`src/rtl/simple_axi_master_if.sv`:
```
// Single-beat AXI4 channel bundle between simple_axi_master and an interconnect.
// The master drives the valids, address/data attributes and the response readies.
interface simple_axi_master_if;
  logic        awvalid;
  logic        awready;
  logic [31:0] awaddr;
  logic [2:0]  awsize;
  logic [1:0]  awburst;
  logic [3:0]  awcache;
  logic [2:0]  awprot;
  logic [7:0]  awlen;
  logic        awlock;
  logic [3:0]  awqos;

  logic        wvalid;
  logic        wready;
  logic        wlast;
  logic [63:0] wdata;
  logic [7:0]  wstrb;

  logic        bvalid;
  logic        bready;
  logic [1:0]  bresp;

  logic        arvalid;
  logic        arready;
  logic [31:0] araddr;
  logic [2:0]  arsize;
  logic [1:0]  arburst;
  logic [3:0]  arcache;
  logic [2:0]  arprot;
  logic [7:0]  arlen;
  logic        arlock;
  logic [3:0]  arqos;

  logic        rvalid;
  logic        rready;
  logic        rlast;
  logic [63:0] rdata;
  logic [1:0]  rresp;

  modport master (
    output awvalid, awaddr, awsize, awburst, awcache, awprot, awlen, awlock, awqos,
    input  awready,
    output wvalid, wlast, wdata, wstrb,
    input  wready,
    input  bvalid, bresp,
    output bready,
    output arvalid, araddr, arsize, arburst, arcache, arprot, arlen, arlock, arqos,
    input  arready,
    input  rvalid, rlast, rdata, rresp,
    output rready
  );

  modport slave (
    input  awvalid, awaddr, awsize, awburst, awcache, awprot, awlen, awlock, awqos,
    output awready,
    input  wvalid, wlast, wdata, wstrb,
    output wready,
    output bvalid, bresp,
    input  bready,
    input  arvalid, araddr, arsize, arburst, arcache, arprot, arlen, arlock, arqos,
    output arready,
    output rvalid, rlast, rdata, rresp,
    input  rready
  );
endinterface

```
`src/rtl/simple_axi_master.sv`:
```
// Single-beat AXI4 master: turns one host load/store request into one AXI read or
// write of 1/2/4/8 bytes on a 64-bit bus, with lane steering and sticky status.
module simple_axi_master (
  input  logic        i_clk,
  input  logic        i_rst,
  input  logic [31:0] i_addr,
  input  logic [2:0]  i_wsize,
  input  logic [63:0] i_wdata,
  output logic [63:0] o_rdata,
  input  logic [1:0]  i_rw,
  output logic        o_wait,
  output logic        o_done,
  input  logic        i_clear_done,
  output logic        o_invalid,
  output logic        o_error,
  simple_axi_master_if.master m_axi
);

  typedef enum logic [1:0] {RW_IDLE, RW_WRITE, RW_READ, RW_INVALID} rw_t;
  typedef enum logic [2:0] {S_IDLE, S_WR, S_WR_RESP, S_RD_ADDR, S_RD_DATA, S_DONE} state_t;

  state_t      state_q, state_d;
  logic [31:0] addr_q;
  logic [2:0]  size_q;
  logic [63:0] wdata_q;
  logic [7:0]  wstrb_q;
  logic [63:0] rdata_q;
  logic        aw_done_q, w_done_q;
  logic        invalid_q, error_q;

  logic        misaligned, req_bad;
  logic        aw_hs, w_hs;
  logic        awvalid_c, wvalid_c, bready_c, arvalid_c, rready_c, wait_c, done_c;
  logic        unused_rlast;

  function automatic logic [7:0] lane_mask(input logic [1:0] size);
    case (size)
      2'd0:    lane_mask = 8'h01;
      2'd1:    lane_mask = 8'h03;
      2'd2:    lane_mask = 8'h0F;
      default: lane_mask = 8'hFF;
    endcase
  endfunction

  // Bring the addressed lanes down to bit 0 and zero every byte beyond the access size.
  function automatic logic [63:0] extract(input logic [63:0] d, input logic [2:0] off,
                                          input logic [1:0] size);
    logic [63:0] shifted;
    logic [7:0]  keep;
    logic [63:0] res;
    shifted = d >> {off, 3'b000};
    keep    = lane_mask(size);
    res     = '0;
    for (int i = 0; i < 8; i++) begin
      if (keep[i]) res[8*i +: 8] = shifted[8*i +: 8];
    end
    return res;
  endfunction

  always_comb begin
    misaligned = 1'b0;
    case (i_wsize[1:0])
      2'd1:    misaligned = i_addr[0];
      2'd2:    misaligned = |i_addr[1:0];
      2'd3:    misaligned = |i_addr[2:0];
      default: misaligned = 1'b0;
    endcase
  end

  assign req_bad = (i_rw == RW_INVALID) || i_wsize[2] || misaligned;
  assign aw_hs   = awvalid_c && m_axi.awready;
  assign w_hs    = wvalid_c && m_axi.wready;

  // NOTE: sequential state uses non-blocking assignments so every flop samples pre-edge values.
  always_ff @(posedge i_clk or negedge i_rst) begin
    if (!i_rst) state_q <= S_IDLE;
    else        state_q <= state_d;
  end

  // NOTE: every output of this block gets a default first, so no path can infer a latch.
  always_comb begin
    state_d   = state_q;
    awvalid_c = 1'b0;
    wvalid_c  = 1'b0;
    bready_c  = 1'b0;
    arvalid_c = 1'b0;
    rready_c  = 1'b0;
    wait_c    = 1'b0;
    done_c    = 1'b0;
    case (state_q)
      S_IDLE: begin
        if (i_rw != RW_IDLE) begin
          if (req_bad)               state_d = S_DONE;
          else if (i_rw == RW_WRITE) state_d = S_WR;
          else                       state_d = S_RD_ADDR;
        end
      end
      S_WR: begin
        wait_c    = 1'b1;
        awvalid_c = !aw_done_q;
        wvalid_c  = !w_done_q;
        if ((aw_done_q || aw_hs) && (w_done_q || w_hs)) state_d = S_WR_RESP;
      end
      S_WR_RESP: begin
        wait_c   = 1'b1;
        bready_c = 1'b1;
        if (m_axi.bvalid) state_d = S_DONE;
      end
      S_RD_ADDR: begin
        wait_c    = 1'b1;
        arvalid_c = 1'b1;
        if (m_axi.arready) state_d = S_RD_DATA;
      end
      S_RD_DATA: begin
        wait_c   = 1'b1;
        rready_c = 1'b1;
        if (m_axi.rvalid) state_d = S_DONE;
      end
      S_DONE: begin
        done_c = 1'b1;
        if (i_clear_done) state_d = S_IDLE;
      end
      default: state_d = S_IDLE;
    endcase
  end

  // NOTE: the request/response registers are reset too, because their values reach the
  // AXI address/data/strobe outputs and o_rdata, which must read zero out of reset.
  always_ff @(posedge i_clk or negedge i_rst) begin
    if (!i_rst) begin
      addr_q    <= '0;
      size_q    <= '0;
      wdata_q   <= '0;
      wstrb_q   <= '0;
      rdata_q   <= '0;
      aw_done_q <= 1'b0;
      w_done_q  <= 1'b0;
      invalid_q <= 1'b0;
      error_q   <= 1'b0;
    end else begin
      if (state_q == S_IDLE && i_rw != RW_IDLE) begin
        addr_q    <= i_addr;
        size_q    <= i_wsize;
        wdata_q   <= i_wdata << {i_addr[2:0], 3'b000};
        wstrb_q   <= lane_mask(i_wsize[1:0]) << i_addr[2:0];
        invalid_q <= req_bad;
      end
      // Per-channel handshake memory; both flags are cleared when the write phase ends.
      aw_done_q <= (state_q == S_WR && state_d == S_WR) ? (aw_done_q || aw_hs) : 1'b0;
      w_done_q  <= (state_q == S_WR && state_d == S_WR) ? (w_done_q || w_hs) : 1'b0;
      if (state_q == S_WR_RESP && m_axi.bvalid) error_q <= |m_axi.bresp;
      if (state_q == S_RD_DATA && m_axi.rvalid) begin
        error_q <= |m_axi.rresp;
        rdata_q <= extract(m_axi.rdata, addr_q[2:0], size_q[1:0]);
      end
      if (state_q == S_DONE && i_clear_done) begin
        invalid_q <= 1'b0;
        error_q   <= 1'b0;
      end
    end
  end

  assign o_rdata   = rdata_q;
  assign o_wait    = wait_c;
  assign o_done    = done_c;
  assign o_invalid = invalid_q;
  assign o_error   = error_q;

  assign m_axi.awvalid = awvalid_c;
  assign m_axi.awaddr  = addr_q;
  assign m_axi.awsize  = size_q;
  assign m_axi.awburst = 2'b01;
  assign m_axi.awcache = 4'b0011;
  assign m_axi.awprot  = 3'b000;
  assign m_axi.awlen   = 8'h00;
  assign m_axi.awlock  = 1'b0;
  assign m_axi.awqos   = 4'h0;

  assign m_axi.wvalid  = wvalid_c;
  assign m_axi.wlast   = 1'b1;
  assign m_axi.wdata   = wdata_q;
  assign m_axi.wstrb   = wstrb_q;
  assign m_axi.bready  = bready_c;

  assign m_axi.arvalid = arvalid_c;
  assign m_axi.araddr  = addr_q;
  assign m_axi.arsize  = size_q;
  assign m_axi.arburst = 2'b01;
  assign m_axi.arcache = 4'b0011;
  assign m_axi.arprot  = 3'b000;
  assign m_axi.arlen   = 8'h00;
  assign m_axi.arlock  = 1'b0;
  assign m_axi.arqos   = 4'h0;
  assign m_axi.rready  = rready_c;

  // Single-beat reads make rlast carry no information.
  assign unused_rlast = m_axi.rlast;

endmodule

```
`src/flat_wrapper.sv`:
```
// flat-port wrapper written by rule: the top's interface ports become plain ports
module simple_axi_master_flat 
  (i_clk, i_rst, i_addr, i_wsize, i_wdata, o_rdata, i_rw, o_wait, o_done, i_clear_done, o_invalid, o_error, m_axi_awvalid, m_axi_awaddr, m_axi_awsize, m_axi_awburst, m_axi_awcache, m_axi_awprot, m_axi_awlen, m_axi_awlock, m_axi_awqos, m_axi_awready, m_axi_wvalid, m_axi_wlast, m_axi_wdata, m_axi_wstrb, m_axi_wready, m_axi_bvalid, m_axi_bresp, m_axi_bready, m_axi_arvalid, m_axi_araddr, m_axi_arsize, m_axi_arburst, m_axi_arcache, m_axi_arprot, m_axi_arlen, m_axi_arlock, m_axi_arqos, m_axi_arready, m_axi_rvalid, m_axi_rlast, m_axi_rdata, m_axi_rresp, m_axi_rready);
  simple_axi_master_if m_axi_i ();
  input  logic i_clk;
  input  logic i_rst;
  input  logic [31:0] i_addr;
  input  logic [2:0] i_wsize;
  input  logic [63:0] i_wdata;
  output logic [63:0] o_rdata;
  input  logic [1:0] i_rw;
  output logic o_wait;
  output logic o_done;
  input  logic i_clear_done;
  output logic o_invalid;
  output logic o_error;
  output wire logic [$bits(m_axi_i.awvalid)-1:0] m_axi_awvalid;
  output wire logic [$bits(m_axi_i.awaddr)-1:0] m_axi_awaddr;
  output wire logic [$bits(m_axi_i.awsize)-1:0] m_axi_awsize;
  output wire logic [$bits(m_axi_i.awburst)-1:0] m_axi_awburst;
  output wire logic [$bits(m_axi_i.awcache)-1:0] m_axi_awcache;
  output wire logic [$bits(m_axi_i.awprot)-1:0] m_axi_awprot;
  output wire logic [$bits(m_axi_i.awlen)-1:0] m_axi_awlen;
  output wire logic [$bits(m_axi_i.awlock)-1:0] m_axi_awlock;
  output wire logic [$bits(m_axi_i.awqos)-1:0] m_axi_awqos;
  input wire logic [$bits(m_axi_i.awready)-1:0] m_axi_awready;
  output wire logic [$bits(m_axi_i.wvalid)-1:0] m_axi_wvalid;
  output wire logic [$bits(m_axi_i.wlast)-1:0] m_axi_wlast;
  output wire logic [$bits(m_axi_i.wdata)-1:0] m_axi_wdata;
  output wire logic [$bits(m_axi_i.wstrb)-1:0] m_axi_wstrb;
  input wire logic [$bits(m_axi_i.wready)-1:0] m_axi_wready;
  input wire logic [$bits(m_axi_i.bvalid)-1:0] m_axi_bvalid;
  input wire logic [$bits(m_axi_i.bresp)-1:0] m_axi_bresp;
  output wire logic [$bits(m_axi_i.bready)-1:0] m_axi_bready;
  output wire logic [$bits(m_axi_i.arvalid)-1:0] m_axi_arvalid;
  output wire logic [$bits(m_axi_i.araddr)-1:0] m_axi_araddr;
  output wire logic [$bits(m_axi_i.arsize)-1:0] m_axi_arsize;
  output wire logic [$bits(m_axi_i.arburst)-1:0] m_axi_arburst;
  output wire logic [$bits(m_axi_i.arcache)-1:0] m_axi_arcache;
  output wire logic [$bits(m_axi_i.arprot)-1:0] m_axi_arprot;
  output wire logic [$bits(m_axi_i.arlen)-1:0] m_axi_arlen;
  output wire logic [$bits(m_axi_i.arlock)-1:0] m_axi_arlock;
  output wire logic [$bits(m_axi_i.arqos)-1:0] m_axi_arqos;
  input wire logic [$bits(m_axi_i.arready)-1:0] m_axi_arready;
  input wire logic [$bits(m_axi_i.rvalid)-1:0] m_axi_rvalid;
  input wire logic [$bits(m_axi_i.rlast)-1:0] m_axi_rlast;
  input wire logic [$bits(m_axi_i.rdata)-1:0] m_axi_rdata;
  input wire logic [$bits(m_axi_i.rresp)-1:0] m_axi_rresp;
  output wire logic [$bits(m_axi_i.rready)-1:0] m_axi_rready;
  assign m_axi_awvalid = m_axi_i.awvalid;
  assign m_axi_awaddr = m_axi_i.awaddr;
  assign m_axi_awsize = m_axi_i.awsize;
  assign m_axi_awburst = m_axi_i.awburst;
  assign m_axi_awcache = m_axi_i.awcache;
  assign m_axi_awprot = m_axi_i.awprot;
  assign m_axi_awlen = m_axi_i.awlen;
  assign m_axi_awlock = m_axi_i.awlock;
  assign m_axi_awqos = m_axi_i.awqos;
  assign m_axi_i.awready = m_axi_awready;
  assign m_axi_wvalid = m_axi_i.wvalid;
  assign m_axi_wlast = m_axi_i.wlast;
  assign m_axi_wdata = m_axi_i.wdata;
  assign m_axi_wstrb = m_axi_i.wstrb;
  assign m_axi_i.wready = m_axi_wready;
  assign m_axi_i.bvalid = m_axi_bvalid;
  assign m_axi_i.bresp = m_axi_bresp;
  assign m_axi_bready = m_axi_i.bready;
  assign m_axi_arvalid = m_axi_i.arvalid;
  assign m_axi_araddr = m_axi_i.araddr;
  assign m_axi_arsize = m_axi_i.arsize;
  assign m_axi_arburst = m_axi_i.arburst;
  assign m_axi_arcache = m_axi_i.arcache;
  assign m_axi_arprot = m_axi_i.arprot;
  assign m_axi_arlen = m_axi_i.arlen;
  assign m_axi_arlock = m_axi_i.arlock;
  assign m_axi_arqos = m_axi_i.arqos;
  assign m_axi_i.arready = m_axi_arready;
  assign m_axi_i.rvalid = m_axi_rvalid;
  assign m_axi_i.rlast = m_axi_rlast;
  assign m_axi_i.rdata = m_axi_rdata;
  assign m_axi_i.rresp = m_axi_rresp;
  assign m_axi_rready = m_axi_i.rready;
  simple_axi_master u_core (.i_clk(i_clk), .i_rst(i_rst), .i_addr(i_addr), .i_wsize(i_wsize), .i_wdata(i_wdata), .o_rdata(o_rdata), .i_rw(i_rw), .o_wait(o_wait), .o_done(o_done), .i_clear_done(i_clear_done), .o_invalid(o_invalid), .o_error(o_error), .m_axi(m_axi_i));
endmodule
```
`config.mk`:
```
export PLATFORM = ihp-sg13g2
export DESIGN_NAME = simple_axi_master_flat
export DESIGN_NICKNAME = d
export VERILOG_FILES = /design/src/rtl/simple_axi_master_if.sv /design/src/rtl/simple_axi_master.sv /design/src/flat_wrapper.sv
export SDC_FILE = /design/constraint.sdc
export NUM_CORES = 1
export LEC_CHECK = 0
export BUFFER_PORTS_ARGS = -buffer_cell sg13g2_buf_2
export CORE_ASPECT_RATIO = 0.75
export CORE_UTILIZATION = 45
export CTS_CLUSTER_SIZE = 4
export DETAILED_ROUTE_END_ITERATION = 6
export PLACE_DENSITY_LB_ADDON = 0.08
export SKIP_CTS_REPAIR_TIMING = 1
export SLEW_MARGIN = 40
export SYNTH_ARGS = -nofsm -noshare
export SYNTH_HDL_FRONTEND = slang
export SYNTH_SLANG_ARGS = --single-unit
```
`constraint.sdc`:
```
create_clock -name i_clk -period 1.9 [get_ports i_clk]
set_clock_uncertainty 0.1 [all_clocks]
set_input_delay 0.285 -clock i_clk [delete_from_list [all_inputs] [get_ports i_clk]]
set_output_delay 0.285 -clock i_clk [all_outputs]
set_load 0.02 [all_outputs]
```
# After elaboration in Yosys (flattened, before gate mapping)
# Index checks and enable logic that the tools add are counted.
[totals]
regBits = 178
[classes]
n_eq_ne = 13
mux = 36
reduce_logical = 25
n_shift = 3
[op_table]
columns = ["op", "n"]
rows = [
  ["8-bit 2-to-1 mux", 10],
  ["64-bit by 6-bit << shifter with 64-bit output", 1],
  ["64-bit by 6-bit right shift with 64-bit output", 1],
  ["8-bit case mux with 3 select lines", 2],
  ["3-bit 2-to-1 mux", 7],
  ["3-bit case mux with 6 select lines", 1],
  ["1-bit 2-to-1 mux", 14],
  ["2-bit == test (second input constant)", 4],
  ["1-bit logical AND", 8],
  ["8-bit by 3-bit << shifter with 8-bit output", 1],
  ["2-bit by 1-bit == test with 1-bit output (second input constant)", 3],
  ["3-bit by 1-bit == test with 1-bit output (second input constant)", 2],
  ["3-bit by 2-bit == test with 1-bit output (second input constant)", 2],
  ["3-bit == test (second input constant)", 2],
  ["2-bit OR reduction", 3],
  ["2-bit zero test", 2],
  ["1-bit logical OR", 4],
  ["2-bit nonzero test", 2],
  ["4-bit OR reduction", 1],
  ["3-bit zero test", 1],
  ["1-bit case mux with 3 select lines", 1],
  ["3-bit nonzero test", 1],
  ["3-bit OR reduction", 1],
  ["1-bit zero test", 2],
  ["2-bit 2-to-1 mux", 1],
]

# Logic depth before layout (Yosys ltp)
# Gate-level depths: netlist of run 1.
[depth]
depth_word = 10
mapped_depth = 9
depth_no_buf = 4

# Worst setup path after synthesis of run 1
# No wires, ideal clock.
[synth_timing]
path_kind = "input-to-reg"
from = "input port i_addr[0]"
to = "register u_core.wdata_q[52], in the netlist u_core.m_axi.wdata[52]"
required_time_ns = 1.678
arrival_ns = 1.008
setup_slack_ns = 0.670
setup_ns = 0.122
stages = 7
path_cell_list = "buf_2 buf_4 buf_8 mux4_1 nand2_1 o21ai_1 mux2_1"
[synth_between]
elab_chain_len = 1
[synth_rtl]
columns = ["element", "line_no", "text"]
rows = [
  ["start: declaration", "flat_wrapper.sv:7", "input logic [31:0] i_addr;"],
  ["64-bit by 6-bit << shifter with 64-bit output", "simple_axi_master.sv:144", "wdata_q <= i_wdata << {i_addr[2:0], 3'b000};"],
  ["end signal: assignment", "simple_axi_master.sv:144", ""],
  ["end: declaration", "simple_axi_master.sv:25", "logic [63:0] wdata_q;"],
]
# Every way passes these cells.
# A chain may end at the register's enable or synchronous reset.

# Final worst setup path of run 1
[layout_timing]
from = "register u_core.addr_q[1], in the netlist u_core.m_axi.araddr[1]"
to = "output port m_axi_araddr[1]"
[layout_rtl]
columns = ["element", "line_no", "text"]
rows = [
  ["start: declaration", "simple_axi_master.sv:23", "logic [31:0] addr_q;"],
  ["start signal: assignment", "simple_axi_master.sv:142", "addr_q <= i_addr;"],
  ["end: declaration", "flat_wrapper.sv:36", "output wire logic [$bits(m_axi_i.araddr)-1:0] m_axi_araddr;"],
]
# No word-level cell between the ends.

==> flow_summary_export.csv, run 1 <==
group,metric,value,unit
sta,max_fanout_violation_count,1,
setup_path,crit_required,1.51,ns
sta,fmax,0.592,GHz
finish,layout-area-overhead-vs-synth,31.1,%
floorplan,die_h,213,µm
setup_path,timing.setup.critical_path_class,"reg2out",
sta,maxSlewViolCount,0,
sta,fin_crit_share,88.8,%
grt,grt_pass1_wl,77900,µm
power,max-vdd-ir-drop,13100,µV
synthesis,yosysWarnings,1,
clock_network,clk_transition_reported_paths,0.03,ns
synthesis,syn-instance-count,1067,
drt,post_detailed_route_wirelength_per_cell,34.8,µm
floorplan,die_width,272,µm
sta,setup_ws_post_layout,0.212,ns
placed_design,gp_congestion,0.623,
power,pwr_cell_area,762,mW/mm²
grt,vias_in_the_first_global_route,10200,
setup_path,worst-endpoint-arrival,1.30,ns
placed_design,port_buffers,391,
grt,track_usage,12.0,%
sta,finalHoldWorstSlack,0.0199,ns
clock_network,cts_root_buf,"sg13g2_buf_8",
run_status,status,"finished, violations left",
synthesis,synthesis.area_per_instance,17.8,µm²
finish,antenna_cells_inserted,0,
clock_network,cts_tree,"done",
drt,initialDrtViolationCount,452,
sta,tightest_pin_transition,0.457,ns
drt,postRouteAntennaNets,0,
setup_path,nature_of_the_critical_path_endpoint,"output port",
clock_network,clock_tree.htree_level_count,5,
finish,final_stage_net_count,1760,
synthesis,synth_seq_area_share,46.0,%
hold_path,worst_min_path_class,"in2reg",
setup_path,worst-path-stages,3,
hold_path,worstHoldPathCells,3,
setup_path,critical_path.max_stage_delay,0.27,ns
placed_design,place_ws,0.292,ns
setup_path,path_common_cell,"sg13g2_buf_1",
setup_path,worst-path-buf-inv,3,
sta,finalWorstPathRequiredPeriod,1.69,ns
run_status,failed_checks,"max-fanout violations",
drt,wl,55500,µm
synthesis,synthTopCellsByArea,"sg13g2_dfrbpq_1, sg13g2_mux2_1, sg13g2_o21ai_1, sg13g2_mux4_1, sg13g2_nand2_1",
drt,vias_per_instance,5.92,
drt,dr.pass1.iters,5,
sta,timing.final.hold_violations,0,
setup_path,setup.reg_to_reg.worst_slack,0.36,ns
sta,setup-tns-final,0,ns
grt,antenna_found_initial,0,
finish,design_area,0.0248,mm²
finish,layout-drive-gt1-share,30.2,%
drt,drc,0,
setup_path,timing.critical_path.cells,"buf_1 -> buf_1 -> buf_2",
sta,max-slew-margin-rel,81.8,%
setup_path,crit_path_max_fanout,8,
setup_path,worst_setup_path_start_kind,"register",
drt,vias,9443,
run,maxCapViolCount,0,
floorplan,row_count,46,
finish,filler_cell_count,2187,
grt,grt_max_degree,17,
setup_path,critical_path.reg2reg.startpoint,"u_core.state_q[1]",
placed_design,dp_hpwl,45900,µm
grt,globalRoute.totalOverflow,0,
setup_path,worstReg2RegEnd,"u_core.m_axi.araddr[25]",
clock_network,tritoncts.num_buffers,49,
sta,setup_viol,0,
floorplan,die_area,0.0579,mm²
setup_path,r2r.worst_path.cells,5,
hold_path,hold-path-endpoint,"u_core.o_rdata[57]",
floorplan,initial_standard_cell_utilization_of_the_core,46.1,%
setup_path,critPathLaunch,"u_core.m_axi.araddr[1]",
placed_design,post_dp_cell_area,0.0226,mm²
hold_path,holdCritStartpoint,"m_axi_rdata[57]",
synthesis,yosys.area.top_type,"sg13g2_dfrbpq_1",
power,power_leakage,1200,nW
power,post-layout-total-power,18.9,mW
floorplan,tap_cells,0,
clock_network,clk-insertion-delay-late,0.37,ns
setup_path,timing.critical_path.slowest_stage_cell,"sg13g2_dfrbpq_1",
clock_network,maximum_buffer_depth_of_the_clock_tree,3,
synthesis,synth.lib_cells_used.distinct,33,
floorplan,core_area,0.0411,mm²
clock_network,cts.sinks,178,
synthesis,synth_area,0.0190,mm²
synthesis,synth_top_area_share,46.0,%
floorplan,boundaryPins,438,
setup_path,largest_delay_share_family_worst_path,"buffers and inverters",
sta,grt_setup_unrepaired,"false",
synthesis,postSynthRegisterBits,178,
metrics by stage:
| step | util [%] | cells |
|---|---|---|
| after floorplan | - | 1110 |
| after global placement | 55.0 | 1491 |
| after detailed placement | 55.0 | 1491 |
| after CTS | 58.8 | 1554 |
| after global routing | 60.4 | 1594 |
| final | 60.4 | 1594 |
power by group:
part / total [mW] / switching (mW) / internal, mW
Sequential: 7.94 / 0.670 / 7.27
Combinational: 7.22 / 4.05 / 3.17
Clock: 3.77 / 1.25 / 2.52
cell usage in the layout (no fill, tap or decap):
cell type	Yosys	routed
sg13g2_a21o_1	22	22
sg13g2_a21oi_1	26	26
sg13g2_a221oi_1	1	1
sg13g2_a22oi_1	59	59
sg13g2_and2_1	38	38
sg13g2_and3_1	1	1
sg13g2_buf_1	112	122
sg13g2_buf_16	0	16
sg13g2_buf_2	28	416
sg13g2_buf_4	18	1
sg13g2_buf_8	5	38
sg13g2_dfrbpq_1	178	178
sg13g2_dlygate4sd3_1	0	40
sg13g2_inv_1	28	42
sg13g2_inv_2	3	3
sg13g2_mux2_1	178	178
sg13g2_mux4_1	25	25
sg13g2_nand2_1	127	127
sg13g2_nand2_2	2	2
sg13g2_nand2b_1	7	7
sg13g2_nand3_1	18	18
sg13g2_nand3b_1	3	3
sg13g2_nand4_1	2	2
sg13g2_nor2_1	32	32
sg13g2_nor2_2	2	2
sg13g2_nor2b_1	8	8
sg13g2_nor3_1	8	8
sg13g2_nor3_2	3	3
sg13g2_nor4_1	4	4
sg13g2_o21ai_1	115	115
sg13g2_or2_1	9	9
sg13g2_or3_1	2	2
sg13g2_tiehi	1	7
sg13g2_tielo	1	38
sg13g2_xnor2_1	1	1
cell usage after synthesis, drive strengths merged:
cell type and n:
a21o 22, a21oi 26, a221oi 1, a22oi 59, and2 38, and3 1
buf 163, dfrbpq 178, inv 31, mux2 178, mux4 25, nand2 129
nand2b 7, nand3 18, nand3b 3, nand4 2, nor2 34, nor2b 8
nor3 11, nor4 4, o21ai 115, or2 9, or3 2, tiehi 1
tielo 1, xnor2 1
cell families after synthesis:
kind of cell / synth area share, %
DFF: 46.0
buffers and inverters: 8.55
and+or+nand+nor: 11.5
xor gates and xnor gates: 0.0766
muxes: 22.1
other: 0.0766
AOI/OAI and AO/OA: 11.7
worst max-delay path by stage:
stage / endpoint
2_1_floorplan: u_core.m_axi.wdata[52]
3_3_place_gp: u_core.m_axi.wdata[63]
3_5_place_dp: u_core.m_axi.wdata[62]
4_1_cts: m_axi_araddr[1]
5_1_grt: m_axi_araddr[1]
6_report: m_axi_araddr[1]
area by class of cell:
class,count,area [µm²],share of cell area [%]
clock buffers,49,1500,6.05
clock inverters,14,76.2,0.307
tie cells,45,327,1.31
flip-flops and latches,178,8720,35.1
multi-input cells,693,8600,34.6
inverters,31,174,0.701
repair buffers,584,5450,21.9
layer usage:
layer	wire length [µm]	global-route usage [%]	part of all wire, %	vias to the layer above
Metal1	-	-	-	4821
Metal2	26100	25.7	47	4477
Metal3	28300	22.4	51	142
Metal4	1140	0	2.0	3
Metal5	4	0	0.0072	-
worst min-delay path, delay by kind of cell:
family                 cells  cell delay, ns
AO/OA/AOI/OAI              1            0.05
buffers and inverters      1            0.07
AND/OR/NAND/NOR            1            0.04
flip-flops by register name, summed over array words and instances, names as in the netlist:
name                 count
u_core.w_done_q          1
u_core.aw_done_q         1
u_core.o_invalid         1
u_core.m_axi.wstrb       8
u_core.m_axi.araddr     32
u_core.state_q           3
u_core.o_rdata          64
u_core.m_axi.arsize      3
u_core.o_error           1
u_core.m_axi.wdata      64
Note: power is estimated with default switching activity, not from simulation.
==> run 2, diff against run 1 <==
--- a/config.mk
+++ b/config.mk
@@ -12,2 +12,3 @@
 export DETAILED_ROUTE_END_ITERATION = 6
+export HOLD_SLACK_MARGIN = 0.03
 export PLACE_DENSITY_LB_ADDON = 0.08
==> constraint.sdc (replaced) <==
create_clock -name i_clk -period 1.9 [get_ports i_clk]
set_clock_uncertainty 0.1 [all_clocks]
set_input_delay 0 -clock i_clk [delete_from_list [all_inputs] [get_ports i_clk]]
set_output_delay 0 -clock i_clk [all_outputs]
set_load 0.02 [all_outputs]
==> flow_summary_export.csv, run 2 (same netlist as run 1, synthesis figures left out) <==
group,metric,value,unit
sta,fin_crit_share,95.2,%
drt,vias,10500,
clock_network,clk_transition_reported_paths,0.03,ns
drt,postRouteAntennaNets,0,
sta,setup_viol,0,
sta,tightest_pin_transition,0.461,ns
setup_path,worstReg2RegEnd,"u_core.o_rdata[31]",
power,power_leakage,1100,nW
power,post-layout-total-power,19.6,mW
floorplan,die_area,0.0579,mm²
finish,final_stage_net_count,1932,
setup_path,r2r.worst_path.cells,7,
setup_path,timing.setup.critical_path_class,"reg2reg",
grt,grt_max_degree,17,
power,max-vdd-ir-drop,31800,µV
clock_network,clk-insertion-delay-late,0.38,ns
finish,final_common_cell,"sg13g2_buf_2",
placed_design,dp_hpwl,46400,µm
clock_network,cts_root_buf,"sg13g2_buf_8",
floorplan,core_area,0.0411,mm²
clock_network,clock_tree.htree_level_count,5,
drt,wl,60100,µm
drt,initialDrtViolationCount,544,
floorplan,tap_cells,0,
clock_network,cts.sinks,178,
finish,filler_cell_count,1911,
finish,layout_common_cells,"sg13g2_buf_2, sg13g2_dlygate4sd3_1, sg13g2_mux2_1, sg13g2_dfrbpq_1, sg13g2_nand2_1",
grt,globalRoute.totalOverflow,0,
sta,timing.final.hold_violations,0,
floorplan,initial_standard_cell_utilization_of_the_core,46.1,%
sta,finalWorstPathRequiredPeriod,1.81,ns
clock_network,tritoncts.num_buffers,49,
drt,post_detailed_route_wirelength_per_cell,34.0,µm
placed_design,post_dp_cell_area,0.0226,mm²
setup_path,worst-endpoint-arrival,1.96,ns
drt,wl_metal2,28800,µm
setup_path,critical_path.reg2reg.startpoint,"u_core.m_axi.araddr[1]",
sta,max_fanout_violation_count,1,
placed_design,gp_congestion,0.635,
placed_design,dp_cells,1487,
floorplan,row_count,46,
setup_path,crit_required,2.05,ns
drt,routed-wl-metal4,1940,µm
grt,grt_pass1_wl,78600,µm
setup_path,cp-endpoint,"u_core.o_rdata[31]",
grt,track_usage,12.1,%
floorplan,boundaryPins,438,
grt,vias_in_the_first_global_route,10200,
drt,dr.pass1.iters,5,
setup_path,worst_setup_path_start_kind,"register",
clock_network,cts_tree,"done",
sta,fmax,0.553,GHz
finish,instances_no_fill,1766,
sta,finalHoldWorstSlack,0.0116,ns
drt,drc,0,
setup_path,critPathLaunch,"u_core.m_axi.araddr[1]",
setup_path,setup.reg_to_reg.worst_slack,0.09,ns
finish,design_area,0.0277,mm²
clock_network,maximum_buffer_depth_of_the_clock_tree,3,
placed_design,port_buffers,391,
sta,maxSlewViolCount,0,
power,pwr_cell_area,707,mW/mm²
placed_design,place_ws,0.409,ns
sta,setup_ws_post_layout,0.0907,ns
run,maxCapViolCount,0,
finish,finish.utilization,67.3,%
floorplan,die_h,213,µm
finish,layout-area-overhead-vs-synth,46.0,%
drt,metal3_length,29300,µm
run_status,status,"finished, violations left",
setup_path,crit_path_max_fanout,7,
grt,antenna_found_initial,0,
sta,setup-tns-final,0,ns
finish,antenna_cells_inserted,0,
floorplan,die_width,272,µm
finish,layout-drive-gt1-share,26.9,%
hold_path,worst_min_path_class,"in2reg",
sta,max-slew-margin-rel,81.6,%
setup_path,nature_of_the_critical_path_endpoint,"register",
run_status,failed_checks,"max-fanout violations",
drt,vias_per_instance,5.95,
[run 2: critical path: stages (launching register included)]
cell and delay (ns):
sg13g2_dfrbpq_1 0.22, sg13g2_buf_1 0.20, sg13g2_buf_1 0.24, sg13g2_mux2_1 0.21, sg13g2_dlygate4sd3_1 0.38, sg13g2_mux2_1 0.13
sg13g2_a22oi_1 0.12, sg13g2_o21ai_1 0.07
[run 2: cell type report]
type / instances / area, µm² / share of cell area [%]
Sequential cell: 178 / 8720 / 31.5
Multi-Input combinational cell: 693 / 8600 / 31.1
Timing Repair Buffer: 756 / 8280 / 29.9
Clock buffer: 49 / 1500 / 5.44
Tie cell: 45 / 327 / 1.18
Inverter: 31 / 174 / 0.629
Clock inverter: 14 / 76.2 / 0.275
[run 2: report_power, final]
group          internal, mW  switching (mW)
sequential             7.27           0.693
combinational          3.65            4.18
clock                  2.52            1.26
total                  13.4            6.13
[run 2: how the worst min path moves through the flow]
stage | to | start | cells after the start | slack (ns)
4_1_cts | u_core.m_axi.araddr[3] | i_addr[3] | 2 | -0.33
3_5_place_dp | u_core.m_axi.araddr[21] | i_addr[21] | 2 | 0.09
2_1_floorplan | u_core.aw_done_q | i_rst | 0 | -0.003
6_report | u_core.m_axi.wstrb[2] | i_addr[0] | 4 | 0.01
5_1_grt | u_core.m_axi.wstrb[2] | i_addr[0] | 4 | 0.02
3_3_place_gp | u_core.m_axi.araddr[20] | i_addr[20] | 2 | 0.09
[run 2: routing by layer]
layer / share of wire [%] / GRT usage (%)
Metal2: 48 / 25.8
Metal3: 49 / 22.7
Metal4: 3.2 / 0
Metal5: 0.050 / 0
